### src/rtl/sync_line_fifo.sv
`default_nettype none
// +------------------------------------------------------------------------+
// | Module   : sync_line_fifo                                              |
// | Brief    : Single-clock line FIFO with occupancy count, programmable   |
// |            almost flags, synchronous flush and sticky error flags.     |
// |            Define SYNC_LINE_FIFO_FWFT_EN for first-word-fall-through.  |
// | Revision : 1.0                                                         |
// +------------------------------------------------------------------------+
module sync_line_fifo #(
  parameter int DATA_WIDTH   = 64,
  parameter int ADDR_WIDTH   = 2,
  parameter int FIFO_DEPTH   = (1 << ADDR_WIDTH),
  parameter int AFULL_LEVEL  = FIFO_DEPTH - 1,
  parameter int AEMPTY_LEVEL = 1
) (
  input  logic                  clk,
  input  logic                  not_reset,
  input  logic [DATA_WIDTH-1:0] din,
  input  logic                  write,
  input  logic                  read,
  input  logic                  flush,
  input  logic                  clr_err,
  output logic [DATA_WIDTH-1:0] dout,
  output logic                  empty,
  output logic                  full,
  output logic                  almost_empty,
  output logic                  almost_full,
  output logic [ADDR_WIDTH:0]   count,
  output logic                  overflow,
  output logic                  underflow
);

  localparam logic [ADDR_WIDTH:0] c_depth        = FIFO_DEPTH[ADDR_WIDTH:0];
  localparam logic [ADDR_WIDTH:0] c_afull_level  = AFULL_LEVEL[ADDR_WIDTH:0];
  localparam logic [ADDR_WIDTH:0] c_aempty_level = AEMPTY_LEVEL[ADDR_WIDTH:0];

  logic [DATA_WIDTH-1:0] r_mem [FIFO_DEPTH];
  logic [ADDR_WIDTH-1:0] r_wr_ptr;
  logic [ADDR_WIDTH-1:0] r_rd_ptr;
  logic [ADDR_WIDTH:0]   r_count;
  logic                  r_overflow;
  logic                  r_underflow;

  logic w_rd_acc;
  logic w_wr_acc;
  logic w_ovf_evt;
  logic w_udf_evt;

  // All flags decode the registered count; there are no separate flag registers.
  assign empty        = (r_count == '0);
  assign full         = (r_count == c_depth);
  assign almost_empty = (r_count <= c_aempty_level);
  assign almost_full  = (r_count >= c_afull_level);
  assign count        = r_count;
  assign overflow     = r_overflow;
  assign underflow    = r_underflow;

  // A flush cycle swallows both requests without flagging errors.
  assign w_rd_acc  = read & ~empty & ~flush;
  assign w_wr_acc  = write & (~full | w_rd_acc) & ~flush;
  assign w_ovf_evt = write & ~w_wr_acc & ~flush;
  assign w_udf_evt = read & ~w_rd_acc & ~flush;

  always_ff @(posedge clk or negedge not_reset) begin
    if (!not_reset) begin
      for (int i = 0; i < FIFO_DEPTH; i++) begin
        r_mem[i] <= '0;
      end
    end else if (w_wr_acc) begin
      r_mem[r_wr_ptr] <= din;
    end
  end

  always_ff @(posedge clk or negedge not_reset) begin
    if (!not_reset) begin
      r_wr_ptr <= '0;
      r_rd_ptr <= '0;
      r_count  <= '0;
    end else if (flush) begin
      r_wr_ptr <= '0;
      r_rd_ptr <= '0;
      r_count  <= '0;
    end else begin
      if (w_wr_acc) begin
        r_wr_ptr <= r_wr_ptr + 1'b1;
      end
      if (w_rd_acc) begin
        r_rd_ptr <= r_rd_ptr + 1'b1;
      end
      case ({w_wr_acc, w_rd_acc})
        2'b10:   r_count <= r_count + 1'b1;
        2'b01:   r_count <= r_count - 1'b1;
        default: r_count <= r_count;
      endcase
    end
  end

  // A new error in the same cycle as clr_err keeps the flag set.
  always_ff @(posedge clk or negedge not_reset) begin
    if (!not_reset) begin
      r_overflow  <= 1'b0;
      r_underflow <= 1'b0;
    end else begin
      r_overflow  <= (r_overflow  & ~clr_err) | w_ovf_evt;
      r_underflow <= (r_underflow & ~clr_err) | w_udf_evt;
    end
  end

`ifdef SYNC_LINE_FIFO_FWFT_EN
  assign dout = r_mem[r_rd_ptr];
`else
  logic [DATA_WIDTH-1:0] r_dout;

  always_ff @(posedge clk or negedge not_reset) begin
    if (!not_reset) begin
      r_dout <= '0;
    end else if (w_rd_acc) begin
      r_dout <= r_mem[r_rd_ptr];
    end
  end

  assign dout = r_dout;
`endif

endmodule
`default_nettype wire

### config.mk
export PLATFORM = asap7
export DESIGN_NAME = sync_line_fifo
export DESIGN_NICKNAME = d
export VERILOG_FILES = /design/src/rtl/sync_line_fifo.sv
export SDC_FILE = /design/constraint.sdc
export NUM_CORES = 1
export LEC_CHECK = 0
export ABC_AREA = 1
export BUFFER_PORTS_ARGS = -buffer_cell BUFx2_ASAP7_75t_R
export CORE_MARGIN = 1
export CORE_UTILIZATION = 60
export CORNER = WC
export DETAILED_ROUTE_END_ITERATION = 10
export PLACE_DENSITY = 0.87
export SYNTH_ARGS = -nofsm -noshare
export SYNTH_HDL_FRONTEND = slang
export SYNTH_SLANG_ARGS = --single-unit
### constraint.sdc
# times in ps, capacitances in fF
create_clock -name clk -period 550 [get_ports clk]
set_clock_uncertainty 5 [all_clocks]
set_input_delay 165 -clock clk [delete_from_list [all_inputs] [get_ports clk]]
set_output_delay 165 -clock clk [all_outputs]
set_load 1 [all_outputs]
### asap7_excerpts/config.mk
# Some lines of asap7/config.mk
# The design's config.mk overrides what is set with ?=.
export DONT_USE_CELLS          = *x1p*_ASAP7* *xp*_ASAP7*
export DONT_USE_CELLS          += SDF* ICG*
export MIN_ROUTING_LAYER       ?= M2
export MIN_CLK_ROUTING_LAYER   ?= M4
export MAX_ROUTING_LAYER       ?= M7
### asap7_excerpts/tech.lef
# Some lines of asap7/lef/asap7_tech_1x_201209.lef
LAYER M2
  TYPE ROUTING ;
  DIRECTION HORIZONTAL ;
  WIDTH 0.018 ;
  PITCH 0.045 0.036 ;
END M2
LAYER M3
  TYPE ROUTING ;
  DIRECTION VERTICAL ;
  PITCH 0.036 ;
  WIDTH 0.018 ;
END M3
LAYER M4
  TYPE ROUTING ;
  DIRECTION HORIZONTAL ;
  PITCH 0.048 ;
  WIDTH 0.024 ;
END M4
LAYER M5
  TYPE ROUTING ;
  DIRECTION VERTICAL ;
  PITCH 0.048 ;
  WIDTH 0.024 ;
END M5
LAYER M6
  TYPE ROUTING ;
  DIRECTION HORIZONTAL ;
  PITCH 0.064 ;
  WIDTH 0.032 ;
END M6
LAYER M7
  TYPE ROUTING ;
  DIRECTION VERTICAL ;
  PITCH 0.064 ;
  WIDTH 0.032 ;
  TYPE ROUTING ;
  DIRECTION VERTICAL ;
END M7
# Some lines of asap7/lef/asap7sc7p5t_28_R_1x_220121a.lef
SITE asap7sc7p5t
  CLASS CORE ;
  SIZE 0.054 BY 0.270 ;
END asap7sc7p5t
### asap7_excerpts/setRC.tcl
# Some lines of asap7/setRC.tcl
# Resistance in kohm and capacitance in fF, per um of wire. Final timing uses extracted values instead.
set_layer_rc -layer M2 -resistance 4.62311E-02 -capacitance 1.84542E-01
set_layer_rc -layer M3 -resistance 3.63251E-02 -capacitance 1.53955E-01
set_layer_rc -layer M4 -resistance 2.03083E-02 -capacitance 1.89434E-01
set_layer_rc -layer M5 -resistance 1.93005E-02 -capacitance 1.71593E-01
set_layer_rc -layer M6 -resistance 1.18619E-02 -capacitance 1.76146E-01
set_layer_rc -layer M7 -resistance 1.25311E-02 -capacitance 1.47030E-01
set_wire_rc -signal -resistance 3.23151E-02 -capacitance 1.73323E-01
set_wire_rc -clock -resistance 5.13971E-02 -capacitance 1.44549E-01
### asap7_excerpts/cells.lib
/* An excerpt, not the whole library; the values are those that the flow read. Cells: for some kinds
   of gate, the type with the most total area after synthesis of run 1. It also covers part of the
   worst setup path after layout of run 1. Delay tables are given for some arcs of that path, cut to
   the rows and columns near its slews and loads. Further tables are examples, with their first few
   index points only. Units and nominal conditions, the same in each file, are given once.
   Everything else is left out. */
/* asap7/lib/NLDM/asap7sc7p5t_AO_RVT_SS_nldm_211120.lib.gz */
library (asap7sc7p5t_AO_RVT_SS_nldm_211120) {
  delay_model : table_lookup;
  capacitive_load_unit (1,ff);
  leakage_power_unit : "1pW";
  time_unit : "1ps";
  voltage_unit : "1V";
  nom_temperature : 100;
  nom_voltage : 0.63;
  operating_conditions (PVT_0P63V_100C) {
    process : 1;
    temperature : 100;
    voltage : 0.63;
  }
  cell (AO21x1_ASAP7_75t_R) {
    area : 0.08748;
    leakage_power () {
      value : 1595.57;
    }
    pin (Y) {
      direction : output;
      function : "(A1 * A2) + (B)";
      max_capacitance : 46.08;
    }
    pin (A1) {
      direction : input;
      capacitance : 0.514506;
    }
    pin (A2) {
      direction : input;
      capacitance : 0.528252;
    }
    pin (B) {
      direction : input;
      capacitance : 0.529141;
    }
  }
}
/* asap7/lib/NLDM/asap7sc7p5t_INVBUF_RVT_SS_nldm_220122.lib.gz */
library (asap7sc7p5t_INVBUF_RVT_SS_nldm_211120) {
  lu_table_template (delay_template_7x7_x1) {
    variable_1 : input_net_transition;
    variable_2 : total_output_net_capacitance;
  }
  cell (BUFx3_ASAP7_75t_R) {
    area : 0.08748;
    pin (Y) {
      direction : output;
      function : "A";
      max_capacitance : 92.16;
      timing () {
        related_pin : "A";
        timing_sense : positive_unate;
        timing_type : combinational;
        cell_fall (delay_template_7x7_x1) {
          index_1 ("20, 40");
          index_2 ("1.44, 2.88");
          values ( \
            "30.0864, 33.4763", \
            "37.0392, 40.4033" \
          );
        }
      }
    }
    pin (A) {
      direction : input;
      capacitance : 0.587707;
    }
  }
}
/* asap7/lib/NLDM/asap7sc7p5t_OA_RVT_SS_nldm_211120.lib.gz */
library (asap7sc7p5t_OA_RVT_SS_nldm_211120) {
  cell (OAI21x1_ASAP7_75t_R) {
    area : 0.11664;
    leakage_power () {
      value : 1909.21;
    }
    pin (Y) {
      direction : output;
      function : "(!A1 * !A2) + (!B)";
      max_capacitance : 46.08;
    }
    pin (A1) {
      direction : input;
      capacitance : 1.02824;
    }
    pin (A2) {
      direction : input;
      capacitance : 0.874367;
    }
    pin (B) {
      direction : input;
      capacitance : 1.16756;
    }
  }
}
/* asap7/lib/NLDM/asap7sc7p5t_SEQ_RVT_SS_nldm_220123.lib */
library (asap7sc7p5t_SEQ_RVT_SS_nldm_220123) {
  lu_table_template (delay_template_7x7) {
    variable_1 : input_net_transition;
    variable_2 : total_output_net_capacitance;
  }
  power_lut_template (passive_power_template_7x1) {
    variable_1 : input_transition_time;
  }
  cell (DFFASRHQNx1_ASAP7_75t_R) {
    area : 0.37908;
    leakage_power () {
      value : 4004.39;
    }
    pin (QN) {
      direction : output;
      function : "IQN";
      max_capacitance : 46.08;
      timing () {
        related_pin : "CLK";
        timing_sense : non_unate;
        timing_type : rising_edge;
        cell_fall (delay_template_7x7) {
          index_1 ("20, 40");
          index_2 ("2.88, 5.76");
          values ( \
            "109.433, 129.978", \
            "116.347, 136.878" \
          );
        }
      }
    }
    pin (CLK) {
      direction : input;
      capacitance : 0.433982;
      internal_power () {
        when : "(!D * !RESETN * !SETN * !QN)";
        rise_power (passive_power_template_7x1) {
          index_1 ("5, 10");
          values ( \
            "0.212268, 0.210696" \
          );
        }
      }
    }
    pin (D) {
      direction : input;
      capacitance : 0.527811;
    }
    pin (RESETN) {
      direction : input;
      capacitance : 0.704025;
    }
    pin (SETN) {
      direction : input;
      capacitance : 1.02641;
    }
    ff (IQN,IQNN) {
      clear : "!SETN";
      clocked_on : "CLK";
      next_state : "!D";
      preset : "!RESETN";
    }
  }
}
/* asap7/lib/NLDM/asap7sc7p5t_SIMPLE_RVT_SS_nldm_211120.lib.gz */
library (asap7sc7p5t_SIMPLE_RVT_SS_nldm_211120) {
  lu_table_template (delay_template_7x7_x1) {
    variable_1 : input_net_transition;
    variable_2 : total_output_net_capacitance;
  }
  cell (NAND2x1_ASAP7_75t_R) {
    area : 0.08748;
    leakage_power () {
      value : 1019.9;
    }
    pin (Y) {
      direction : output;
      function : "(!A) + (!B)";
      max_capacitance : 46.08;
    }
    pin (A) {
      direction : input;
      capacitance : 0.924899;
    }
    pin (B) {
      direction : input;
      capacitance : 0.924444;
    }
  }
  cell (NAND2x2_ASAP7_75t_R) {
    area : 0.1458;
    pin (Y) {
      direction : output;
      function : "(!A) + (!B)";
      max_capacitance : 92.16;
      timing () {
        related_pin : "A";
        timing_sense : negative_unate;
        timing_type : combinational;
        cell_rise (delay_template_7x7_x1) {
          index_1 ("20, 40, 80, 160");
          index_2 ("2.88, 5.76");
          values ( \
            "24.9434, 34.3372", \
            "32.4294, 42.0363", \
            "43.7543, 56.1302", \
            "59.5327, 76.3554" \
          );
        }
      }
    }
    pin (A) {
      direction : input;
      capacitance : 1.79122;
    }
    pin (B) {
      direction : input;
      capacitance : 1.91095;
    }
  }
  cell (NOR2x2_ASAP7_75t_R) {
    area : 0.1458;
    pin (Y) {
      direction : output;
      function : "(!A * !B)";
      max_capacitance : 92.16;
      timing () {
        related_pin : "A";
        timing_sense : negative_unate;
        timing_type : combinational;
        cell_fall (delay_template_7x7_x1) {
          index_1 ("40, 80, 160");
          index_2 ("1.44, 2.88, 5.76");
          values ( \
            "23.4837, 28.217, 35.8655", \
            "32.3433, 38.6908, 49.063", \
            "44.9581, 53.5705, 68.2918" \
          );
        }
      }
    }
    pin (A) {
      direction : input;
      capacitance : 1.81013;
    }
    pin (B) {
      direction : input;
      capacitance : 1.92722;
    }
  }
}
* After elaboration in Yosys (flattened, before gate mapping) *
Cells that the tools add are included.

operators by class
  add/sub/neg operators = 4
  $lt $le $gt $ge = 5
  equal/unequal tests = 3
  mux-type cells = 12
  bitwise gates (word level) = 21
  reductions and logical operators = 5

operators with widths
  kind                                                                              number
  256-bit bitwise mux                                                               1
  64-bit 2-to-1 mux                                                                 3
  64-bit binary-select mux with 2-bit select                                        1
  64-bit demux with 2-bit select                                                    1
  1-bit AND                                                                         10
  2-bit 2-to-1 mux                                                                  4
  3-bit >= comparator, second input constant                                        2
  1-bit NOT                                                                         6
  2-bit NOT with 3-bit output                                                       2
  3-bit case mux with 2 select lines                                                1
  2-bit by 1-bit adder with 2-bit output, second input constant                     2
  2-bit nonzero test                                                                2
  3-bit by 1-bit adder with 3-bit output, second input constant                     1
  3-bit == test, second input constant                                              1
  3-bit by 2-bit >= comparator with 1-bit output, second input constant             1
  3-bit by 1-bit less-or-equal comparator with 1-bit output, second input constant  1
  3-bit zero test                                                                   1
  3-bit by 1-bit < comparator with 1-bit output, second input constant              1
  3-bit 2-to-1 mux                                                                  1
  1-bit OR                                                                          3
  3-bit nonzero test                                                                1
  3-bit by 1-bit subtractor with 3-bit output, second input constant                1
  2-bit by 1-bit == test with 1-bit output, second input constant                   1
  2-bit == test, second input constant                                              1
  1-bit logical AND                                                                 1

storage, ports and cells
  register bits after elaboration = 329
  output and inout bits = 73

* Longest topological paths before layout *
Gate-level depths: netlist of run 1.

  depth in word-level cells = 11
  mapped depth = 9
  gate-level depth less buffers = 8

* Worst setup path before layout of run 1 *
OpenSTA, ideal clock, no wires.

  path type = input -> register
  start point = input port flush
  end point = register r_mem[192] (netlist name)
  library setup time = 38.4 ps
  data arrival time = 437.3 ps
  slack = 69.3 ps
  stages on the path = 8
  cell sequence = INVx1 -> NAND2x1 -> AOI21x1 -> AND3x1 -> BUFx6f -> BUFx6f -> NAND2x1 -> OAI21x1

on the way
  longest elaborated chain between the ends = 5

RTL lines
  what                             line    text
  from (decl)                      21      input logic flush,
  1-bit NOT *                      59, 60
  1-bit AND                        59      assign w_rd_acc = read & ~empty & ~flush;
  1-bit OR                         60      assign w_wr_acc = write & (~full | w_rd_acc) & ~flush;
  1-bit AND                        60
  1-bit AND *                      60
  to (signal, indexed assignment)  70      r_mem[r_wr_ptr] <= din;
  to (decl)                        37      logic [DATA_WIDTH-1:0] r_mem [FIFO_DEPTH];

Every way passes the cells marked *; elsewhere a longest branch is shown, timed or not.
A chain may end at the register's enable or synchronous reset.

* Final worst setup path of run 1 *
  start point = register r_count[1] (netlist: count[1])
  end point = output port full

on the way
  longest elaborated chain between the ends = 1

RTL lines
  what                    line  text
  from (decl)             40    logic [ADDR_WIDTH:0] r_count;
  from (signal assigned)  91    2'b10: r_count <= r_count + 1'b1;
  from (signal assigned)  92    2'b01: r_count <= r_count - 1'b1;
  from (signal assigned)  93    default: r_count <= r_count;
  3-bit == test           51    assign full = (r_count == c_depth);
  to (decl)               25    output logic full,

No other way between the ends.

* Use of the excerpt's cells after synthesis of run 1 *
cells by type
  cell type                      number  area (um2)
  DFFASRHQNx1                    329     124.717
  OAI21x1                        261     30.443
  AO21x1                         323     28.256
  NAND2x1                        262     22.920
  BUFx3                          22      1.925
  NAND2x2                        2       0.292
  NOR2x2                         2       0.292
  types not in the excerpt (16)  394     27.687
  all cells                      1,595   236.531

* Worst setup path after layout of run 1, arc by arc *
Loads are pin plus wire capacitance. Wire resistance can move a delay away from a plain table lookup.

launch
  path type = register -> output
  clock arrival at the launching flip-flop = 142.7 ps

arc by arc
  cell type    timing arc  edge in and out  input wire delay (ps)  slew at the input (ps)  fanout  load capacitance (fF)  arc delay (ps)
  DFFASRHQNx1  CLK to QN   rise to fall     0.0                    22.3                    4       4.56                   122.0
  NAND2x2      A to Y      fall to rise     0.5                    79.7                    4       4.24                   49.3
  NOR2x2       A to Y      rise to fall     0.6                    56.1                    2       1.30                   26.5
  BUFx3        A to Y      fall to fall     0.1                    24.3                    1       1.27                   31.1

at the end point
  data arrival time = 372.9 ps
  data required time = 380.0 ps
  slack = 7.1 ps

==> results.toml, run 1 <==
[worst_setup_path]
slowest_delay_ps = 122
critPathLaunchType = "flop"
arrival_ps = 373
crit_slowest_cell = "DFFASRHQNx1"
cp_max_fo = 4
worst_setup_path_end_kind = "primary output"
crit_required_ps = 380
path_cells = "NAND2x2, NOR2x2, BUFx3"
crit_type = "flop to primary output"

[cells_and_area]
drive_gt1_frac = 0.174
n_antenna_cell = 0
postLayoutCoreUtil = 0.698
area_growth_pct = 15.3
stdcell_area_sq_um = 273
fin_nets = 2136

[yosys]
synth.distinct_cells = 23
synth-simple-area-share = 0.109
synth_commonest_cells = "329 x DFFASRHQNx1, 323 x AO21x1, 262 x NAND2x1"
seq_area_frac_synth = 0.527
yosysMostFrequentCell = "DFFASRHQNx1"
synth_compound_area_frac = 0.279
ys_ff_latch = 329
yosys_warnings = 1
synth-adder-area-share = 0
syn-instance-count = 1595
synth.avg_cell_area_sq_um = 0.148
ys.flop_type = "DFFASRHQNx1"
synth-xor-area-share = 0.000678
yosysTopAreaCell = "DFFASRHQNx1"
synthArstFlopShare = 1.00
synth_comb_area_leader = "compound AO/OA/AOI/OAI gates"
synth_top_area_frac = 0.527
synth_area_sq_um = 237
synth.area.top_cells = "DFFASRHQNx1 53%, OAI21x1 13%, AO21x1 12%"

[min_path]
hp-class = "input pin to asynchronous set/reset pin"

[floorplan]
start_util = 0.606
pin_count = 143
num_rows = 73
fp.dieArea_sq_um = 478
die_y_um = 21.9
core_area_sq_um = 391
die-width_um = 21.9

[placement]
io_buffers = 142
placed_cell_area_sq_um = 263
dp_hpwl_mm = 3.14
gp_congestion = 0.559

[detailed_routing]
dr_total_vias = 15700
drc_errors = 0
drt_iter0_markers = 337
route.detailed.wl_per_inst_um = 2.07
viasPerCell = 7.04
wl_mm = 4.62
dr.pass1.iters = 4
ant_nets = 0

[pwr]
power_mw = 2.28
combPwrFrac = 0.314
p_per_area_nw_per_um2 = 8350
seq_power_share = 0.491
total_leakage_power_nw = 2540
clkPwrFrac = 0.194
intPower_mw = 1.55
p_switching_uw = 728
peakVddDrop_uv = 3740
sw_frac_of_total = 0.320

[cts]
clock_latency_ps = 143
hold_buffers = 0
cts_buffers = 40
cts.sinks = 329
htreeDepth = 2
root_buffer = "BUFx4"
clk_path_buf_depth = 3
cts_tree = "built"
clk_pin_slew_ps = 22

[run_status]
status = "finished, final reports clean"

[sta]
fin_crit_ps = 543
fin_crit_sh = 0.987
rsz0062_at_grt = "true"
whs_ps = 29.0
setup-tns-final_ps = 0
max_slew_margin = 0.169
drv_slew = 0
finalHoldViolCount = 0
max_freq_ghz = 1.84
tightest_slew_ps = 266
setup_violations = 0

[global_routing]
grt_start_max_net_pins = 130
gr-total-overflow = 0
grt_pass1_vias = 14800
grtUsageTotal = 0.119
grt_pass1_wl_mm = 7.51

[job]
cap_violations = 0
-- cell families (layout without fill, tap and decap cells) --
| logic type | after synthesis | count (layout) |
|---|---|---|
| simple gates | 287 | 287 |
| compound gates | 655 | 655 |
| buf+inv | 322 | 488 |
| xor+xnor | 1 | 1 |
| flops | 329 | 329 |
| other cells | 1 | 329 |
-- worst max-delay path, delay by kind of cell (launching register included) --
family	cells	cell delay (ps)
buffers and inverters	1	31
AND/OR/NAND/NOR	2	76
flip-flops	1	122
-- flip-flops by register name (all words and copies together), names as in the netlist --
name,cells
count,3
dout,64
overflow,1
r_mem,256
r_rd_ptr,2
r_wr_ptr,2
underflow,1
-- path summary, 6_finish.rpt --
path	startpoint	to	slack [ps]	depth (start not counted)
worst max-delay path	count[1]	full	7	3
worst max register to register	count[1]	r_mem[161]	24	8
worst min-delay path	not_reset	dout[38]	29	1
max in group asynchronous	not_reset	r_mem[76]	350	2
worst min register to register	r_mem[37]	r_mem[37]	75	1
min in group clk	clr_err	underflow	55	3
-- final cells by class --
type / instances / area [sq um]
sequential: 329 / 125
fill: 1902 / 118
multi-input combinational: 943 / 91.9
timing repair buffer: 215 / 18.5
tie: 329 / 14.4
clock buffer: 62 / 9.45
inverter: 208 / 9.26
tap: 146 / 4.26
clock inverter: 3 / 0.248
-- per-stage QoR --
step	setup slack, ps	cells
after floorplan	69.3	1923
after global placement	31.5	2164
after detailed placement	23.5	2164
after CTS	5.74	2232
after global routing	-12.3	2235
final	7.09	2235
-- timing repair --
action / in CTS / in global routing
pin swaps: 0 / 2
setup buffers: 3 / 3
endpoints found under the setup margin: 3 / 3
gates resized for setup: 0 / 4
-- routing by layer --
| layer | track usage | up-vias | routed length (um) |
|---|---|---|---|
| M6 | 0 | 0 | 0 |
| M3 | 0.249 | 1193 | 2360 |
| M7 | 0 | - | 0 |
| M5 | 0.0221 | 0 | 110 |
| M4 | 0.0284 | 124 | 635 |
| M2 | 0.282 | 8648 | 1510 |
| M1 | - | 5762 | - |
-- placed cells by master, fill, tap and decap left out, drive strengths merged --
master,n
BUF,277
AO32,2
INV,211
XOR2,1
OR3,1
TIEHI,329
NAND3,3
AND3,3
DFFASRHQN,329
AO21,323
AND2,7
AOI21,4
OA21,65
OAI21,261
NAND2,264
NOR2,9
-- power groups by stage --
stage          sequential, mW  clock [mW]  combinational (mW)
3_5_place_dp             1.13           0               0.707
3_3_place_gp             1.12           0               0.693
2_1_floorplan            1.10           0               0.563
4_1_cts                  1.12       0.443               0.714
5_1_grt                  1.13       0.463               0.758
6_report                 1.12       0.442               0.716
Power figures use the tool's default switching activity.
==> run 2: changes to the inputs <==
- CELL_PAD_IN_SITES_DETAIL_PLACEMENT: default -> 1
- CELL_PAD_IN_SITES_GLOBAL_PLACEMENT: default -> 2
- CORE_UTILIZATION: 60 -> 42
- PLACE_DENSITY: 0.87 -> 0.88
==> results.toml, run 2 (synthesis results as in run 1) <==
[sta]
setup_violations = 0
fin_crit_sh = 0.977
drv_slew = 0
max_slew_margin = 0.428
finalHoldViolCount = 0
max_freq_ghz = 1.86
fin_crit_ps = 538
whs_ps = 39.6
worst_slack_ps = 12.4
tightest_slew_ps = 183

[detailed_routing]
dr.pass1.iters = 4
drc_errors = 0
dr_total_vias = 15600
viasPerCell = 6.97
route.detailed.wl_per_inst_um = 2.25
ant_nets = 0
wl_mm = 5.04
drt_iter0_markers = 197

[job]
cap_violations = 0

[worst_setup_path]
slowest_delay_ps = 121
crit_slowest_cell = "DFFASRHQNx1"
crit_type = "flop to primary output"
crit_required_ps = 380
path_cells = "NAND2x2, NOR2x2, BUFx3"
regToRegSetupSlack_ps = 15
critPathLaunchType = "flop"
cp_max_fo = 5
r2r_end = "r_mem[238]"
reg2reg_depth = 9
worst_setup_path_end_kind = "primary output"
r2r-start = "count[1]"
arrival_ps = 368

[global_routing]
grt_pass1_vias = 14900
gr-total-overflow = 0
grtUsageTotal = 0.0914
grt_start_max_net_pins = 66
grt_pass1_wl_mm = 7.95

[cells_and_area]
stdcell_area_sq_um = 272
drive_gt1_frac = 0.162
n_antenna_cell = 0
fin_nets = 2119
regArea_sq_um = 125
fillers = 3636
final_cell_mix = "329 x DFFASRHQNx1, 329 x TIEHIx1, 323 x AO21x1"
area_growth_pct = 14.9
top_register = "r_mem"
largest_reg_flops = 256
final_cells = 2236
multi_input_area_sq_um = 91.9

[floorplan]
core_area_sq_um = 556
fp.dieArea_sq_um = 662
die_y_um = 25.7
pin_count = 143
num_rows = 87
die-width_um = 25.7
start_util = 0.426

[pwr]
p_per_area_nw_per_um2 = 8280
peakVddDrop_uv = 2520
total_leakage_power_nw = 2520

[cts]
cts.sinks = 329
htreeDepth = 1
cts_tree = "built"
clk_pin_slew_ps = 24
clock_latency_ps = 130
cts_buffers = 20
hold_buffers = 0
clk_path_buf_depth = 3
root_buffer = "BUFx8"

[placement]
dp_hpwl_mm = 3.47
dp_slack_ps = 22.9
gp_congestion = 0.531
placed_cell_area_sq_um = 263
dp_cells = 2194
io_buffers = 142

[run_status]
status = "finished, final reports clean"

[min_path]
hp-class = "input pin to asynchronous set/reset pin"
-- run 2: repair_timing --
action / in CTS / in global routing
pin swaps: 0 / 2
resized for setup: 0 / 1
setup buffers: 2 / 5
setup endpoints to repair: 3 / 3
-- run 2: how the worst max path moves through the flow --
stage | startpoint | end | depth (start not counted)
5_1_grt | count[1] | r_mem[39] | 10
2_1_floorplan | flush | r_mem[192] | 8
3_3_place_gp | flush | r_mem[224] | 9
4_1_cts | count[0] | full | 3
3_5_place_dp | flush | r_mem[237] | 9
6_report | count[1] | full | 3
-- run 2: routing by layer --
metal / vias to the layer above / wire, um / GRT usage
M1: 5718 / - / -
M2: 9110 / 1980 / 0.220
M4: 116 / 367 / 0.0155
M6: 0 / 0 / 0
M5: 0 / 102 / 0.0143
M3: 648 / 2600 / 0.195
M7: - / 0 / 0
-- run 2: critical path: cells and delay by family, from the launching register on --
kind          cells  cell delay [ps]
simple gates      2               82
flops             1              121
buf+inv           1               33
-- run 2: area by class of cell --
class,count,share of cell area
tie cells,329,0.0530
multi-input cells,943,0.338
flip-flops and latches,329,0.459
inverters,208,0.0340
repair buffers,218,0.0683
clock inverters,9,0.00263
well taps,174,0.0187
clock buffers,26,0.0265
-- run 2: stage by stage --
stage / setup TNS, ps / util / power [mW]
after floorplan: 0 / - / 1.66
after global placement: 0 / 0.474 / 1.83
after detailed placement: 0 / 0.474 / 1.85
after CTS: 0 / 0.488 / 2.26
after global routing: -55.6 / 0.489 / 2.34
final: 0 / 0.489 / 2.25
-- run 2: report_power, final --
part	internal, mW	switching (mW)	leakage, nW
registers	0.929	0.187	819
logic	0.365	0.351	1530
clock network	0.221	0.196	166
total	1.51	0.734	2520
==> run 3: changes to the inputs <==
--- a/config.mk
+++ b/config.mk
@@ -13,4 +13,5 @@
 export CORE_UTILIZATION = 42
 export CORNER = WC
+export CTS_CLUSTER_DIAMETER = 25
 export DETAILED_ROUTE_END_ITERATION = 10
 export PLACE_DENSITY = 0.88
--- a/constraint.sdc
+++ b/constraint.sdc
@@ -4,3 +4,3 @@
 set_input_delay 165 -clock clk [delete_from_list [all_inputs] [get_ports clk]]
 set_output_delay 165 -clock clk [all_outputs]
-set_load 1 [all_outputs]
+set_load 0.5 [all_outputs]
==> results.toml, run 3 (synthesis results as in run 1) <==
[floorplan]
pin_count = 143
num_rows = 87
start_util = 0.426
fp.dieArea_sq_um = 662
die_y_um = 25.7
core_area_sq_um = 556
die-width_um = 25.7

[cts]
clk_path_buf_depth = 3
post-cts-setup-buffers = 2
cts_buffers = 20
cts_tree = "built"
hold_buffers = 0
cts.sinks = 329
cts_resized = 0
root_buffer = "BUFx8"
htreeDepth = 1
clk_pin_slew_ps = 23
clock_latency_ps = 130

[detailed_routing]
viasPerCell = 6.94
route.detailed.wl_per_inst_um = 2.25
drc_errors = 0
wl_mm = 5.04
ant_nets = 0
dr_total_vias = 15500
dr.pass1.iters = 4
drt_iter0_markers = 212

[sta]
fin_crit_sh = 0.974
finalHoldViolCount = 0
setup-tns-final_ps = 0
max_slew_margin = 0.393
max_freq_ghz = 1.87
tightest_slew_ps = 194
drv_slew = 0
setup_violations = 0
fin_crit_ps = 536

[worst_setup_path]
slowest_delay_ps = 121
arrival_ps = 366
cp_max_fo = 5
crit_required_ps = 380
worst_setup_path_end_kind = "primary output"
path_cells = "NAND2x2, NOR2x2, BUFx2"
critPathLaunchType = "flop"
crit_slowest_cell = "DFFASRHQNx1"
crit_type = "flop to primary output"

[placement]
io_buffers = 142
dp_hpwl_mm = 3.47
gp_congestion = 0.531

[pwr]
combPwrFrac = 0.314
intPower_mw = 1.51
total_leakage_power_nw = 2510
sw_frac_of_total = 0.323
seq_power_share = 0.499
clkPwrFrac = 0.187
p_switching_uw = 721
peakVddDrop_uv = 2510
p_per_area_nw_per_um2 = 8230

[run_status]
status = "finished, final reports clean"

[cells_and_area]
n_antenna_cell = 0
postLayoutCoreUtil = 0.489
final_cell_mix = "329 x DFFASRHQNx1, 329 x TIEHIx1, 323 x AO21x1"
area_growth_pct = 14.8
drive_gt1_frac = 0.162
largest_reg_flops = 256
top_register = "r_mem"
fin_nets = 2117

[global_routing]
grt_pass1_vias = 14900
grtUsageTotal = 0.0914
grt_start_max_net_pins = 66
gr-total-overflow = 0
grt_pass1_wl_mm = 7.95

[job]
cap_violations = 0

[min_path]
hp-class = "input pin to asynchronous set/reset pin"
[run 3: cell type report]
type                            count  area [sq um]
Clock buffer                       26          7.19
Clock inverter                      9         0.714
Fill cell                        3632           284
Inverter                          208          9.23
Multi-Input combinational cell    943          91.9
Sequential cell                   329           125
Tap cell                          174          5.07
Tie cell                          329          14.4
Timing Repair Buffer              216          18.4
[run 3: critical path: cells and delay by family, from the launching register on]
family	cells	cell delay, ps
buf+inv	1	33
simple gates	2	82
flops	1	121
[run 3: power groups by stage]
| stage | registers, mW | clock network [mW] | logic (mW) |
|---|---|---|---|
| 3_5_place_dp | 1.13 | 0 | 0.702 |
| 6_report | 1.12 | 0.417 | 0.702 |
| 4_1_cts | 1.12 | 0.424 | 0.707 |
| 5_1_grt | 1.13 | 0.441 | 0.749 |
| 2_1_floorplan | 1.10 | 0 | 0.550 |
| 3_3_place_gp | 1.12 | 0 | 0.690 |
[run 3: worst paths after layout]
kind                            slack (ps)  cells after the start         end  startpoint
worst min-delay path                    38                      1     dout[9]   not_reset
worst max-delay path                    14                      3        full    count[0]
min in group clk                        68                      3  r_mem[123]     din[59]
worst max register to register          48                      8  r_mem[238]    count[0]
max in group asynchronous              298                      2   r_mem[71]   not_reset
worst min register to register          75                      1  r_mem[118]  r_mem[118]
[run 3: layer usage]
metal	vias up	wire, um	global-route usage
M1	5714	-	-
M2	9054	1970	0.220
M7	-	0	0
M3	624	2600	0.195
M5	0	98	0.0143
M6	0	0	0
M4	108	365	0.0155
[run 3: metrics by stage]
stage | power (mW) | std cells | hold slack (ps) | setup WS [ps] | instance area, sq um
5_1_grt | 2.32 | 2234 | 35.7 | -1.34 | 272
6_report | 2.24 | 2234 | 38.0 | 14.2 | 272
3_5_place_dp | 1.83 | 2194 | 76.1 | 22.9 | 263
3_3_place_gp | 1.81 | 2194 | 75.1 | 26.4 | 263
2_1_floorplan | 1.65 | 1923 | 72.7 | 69.3 | 251
4_1_cts | 2.25 | 2231 | 45.5 | 2.28 | 271
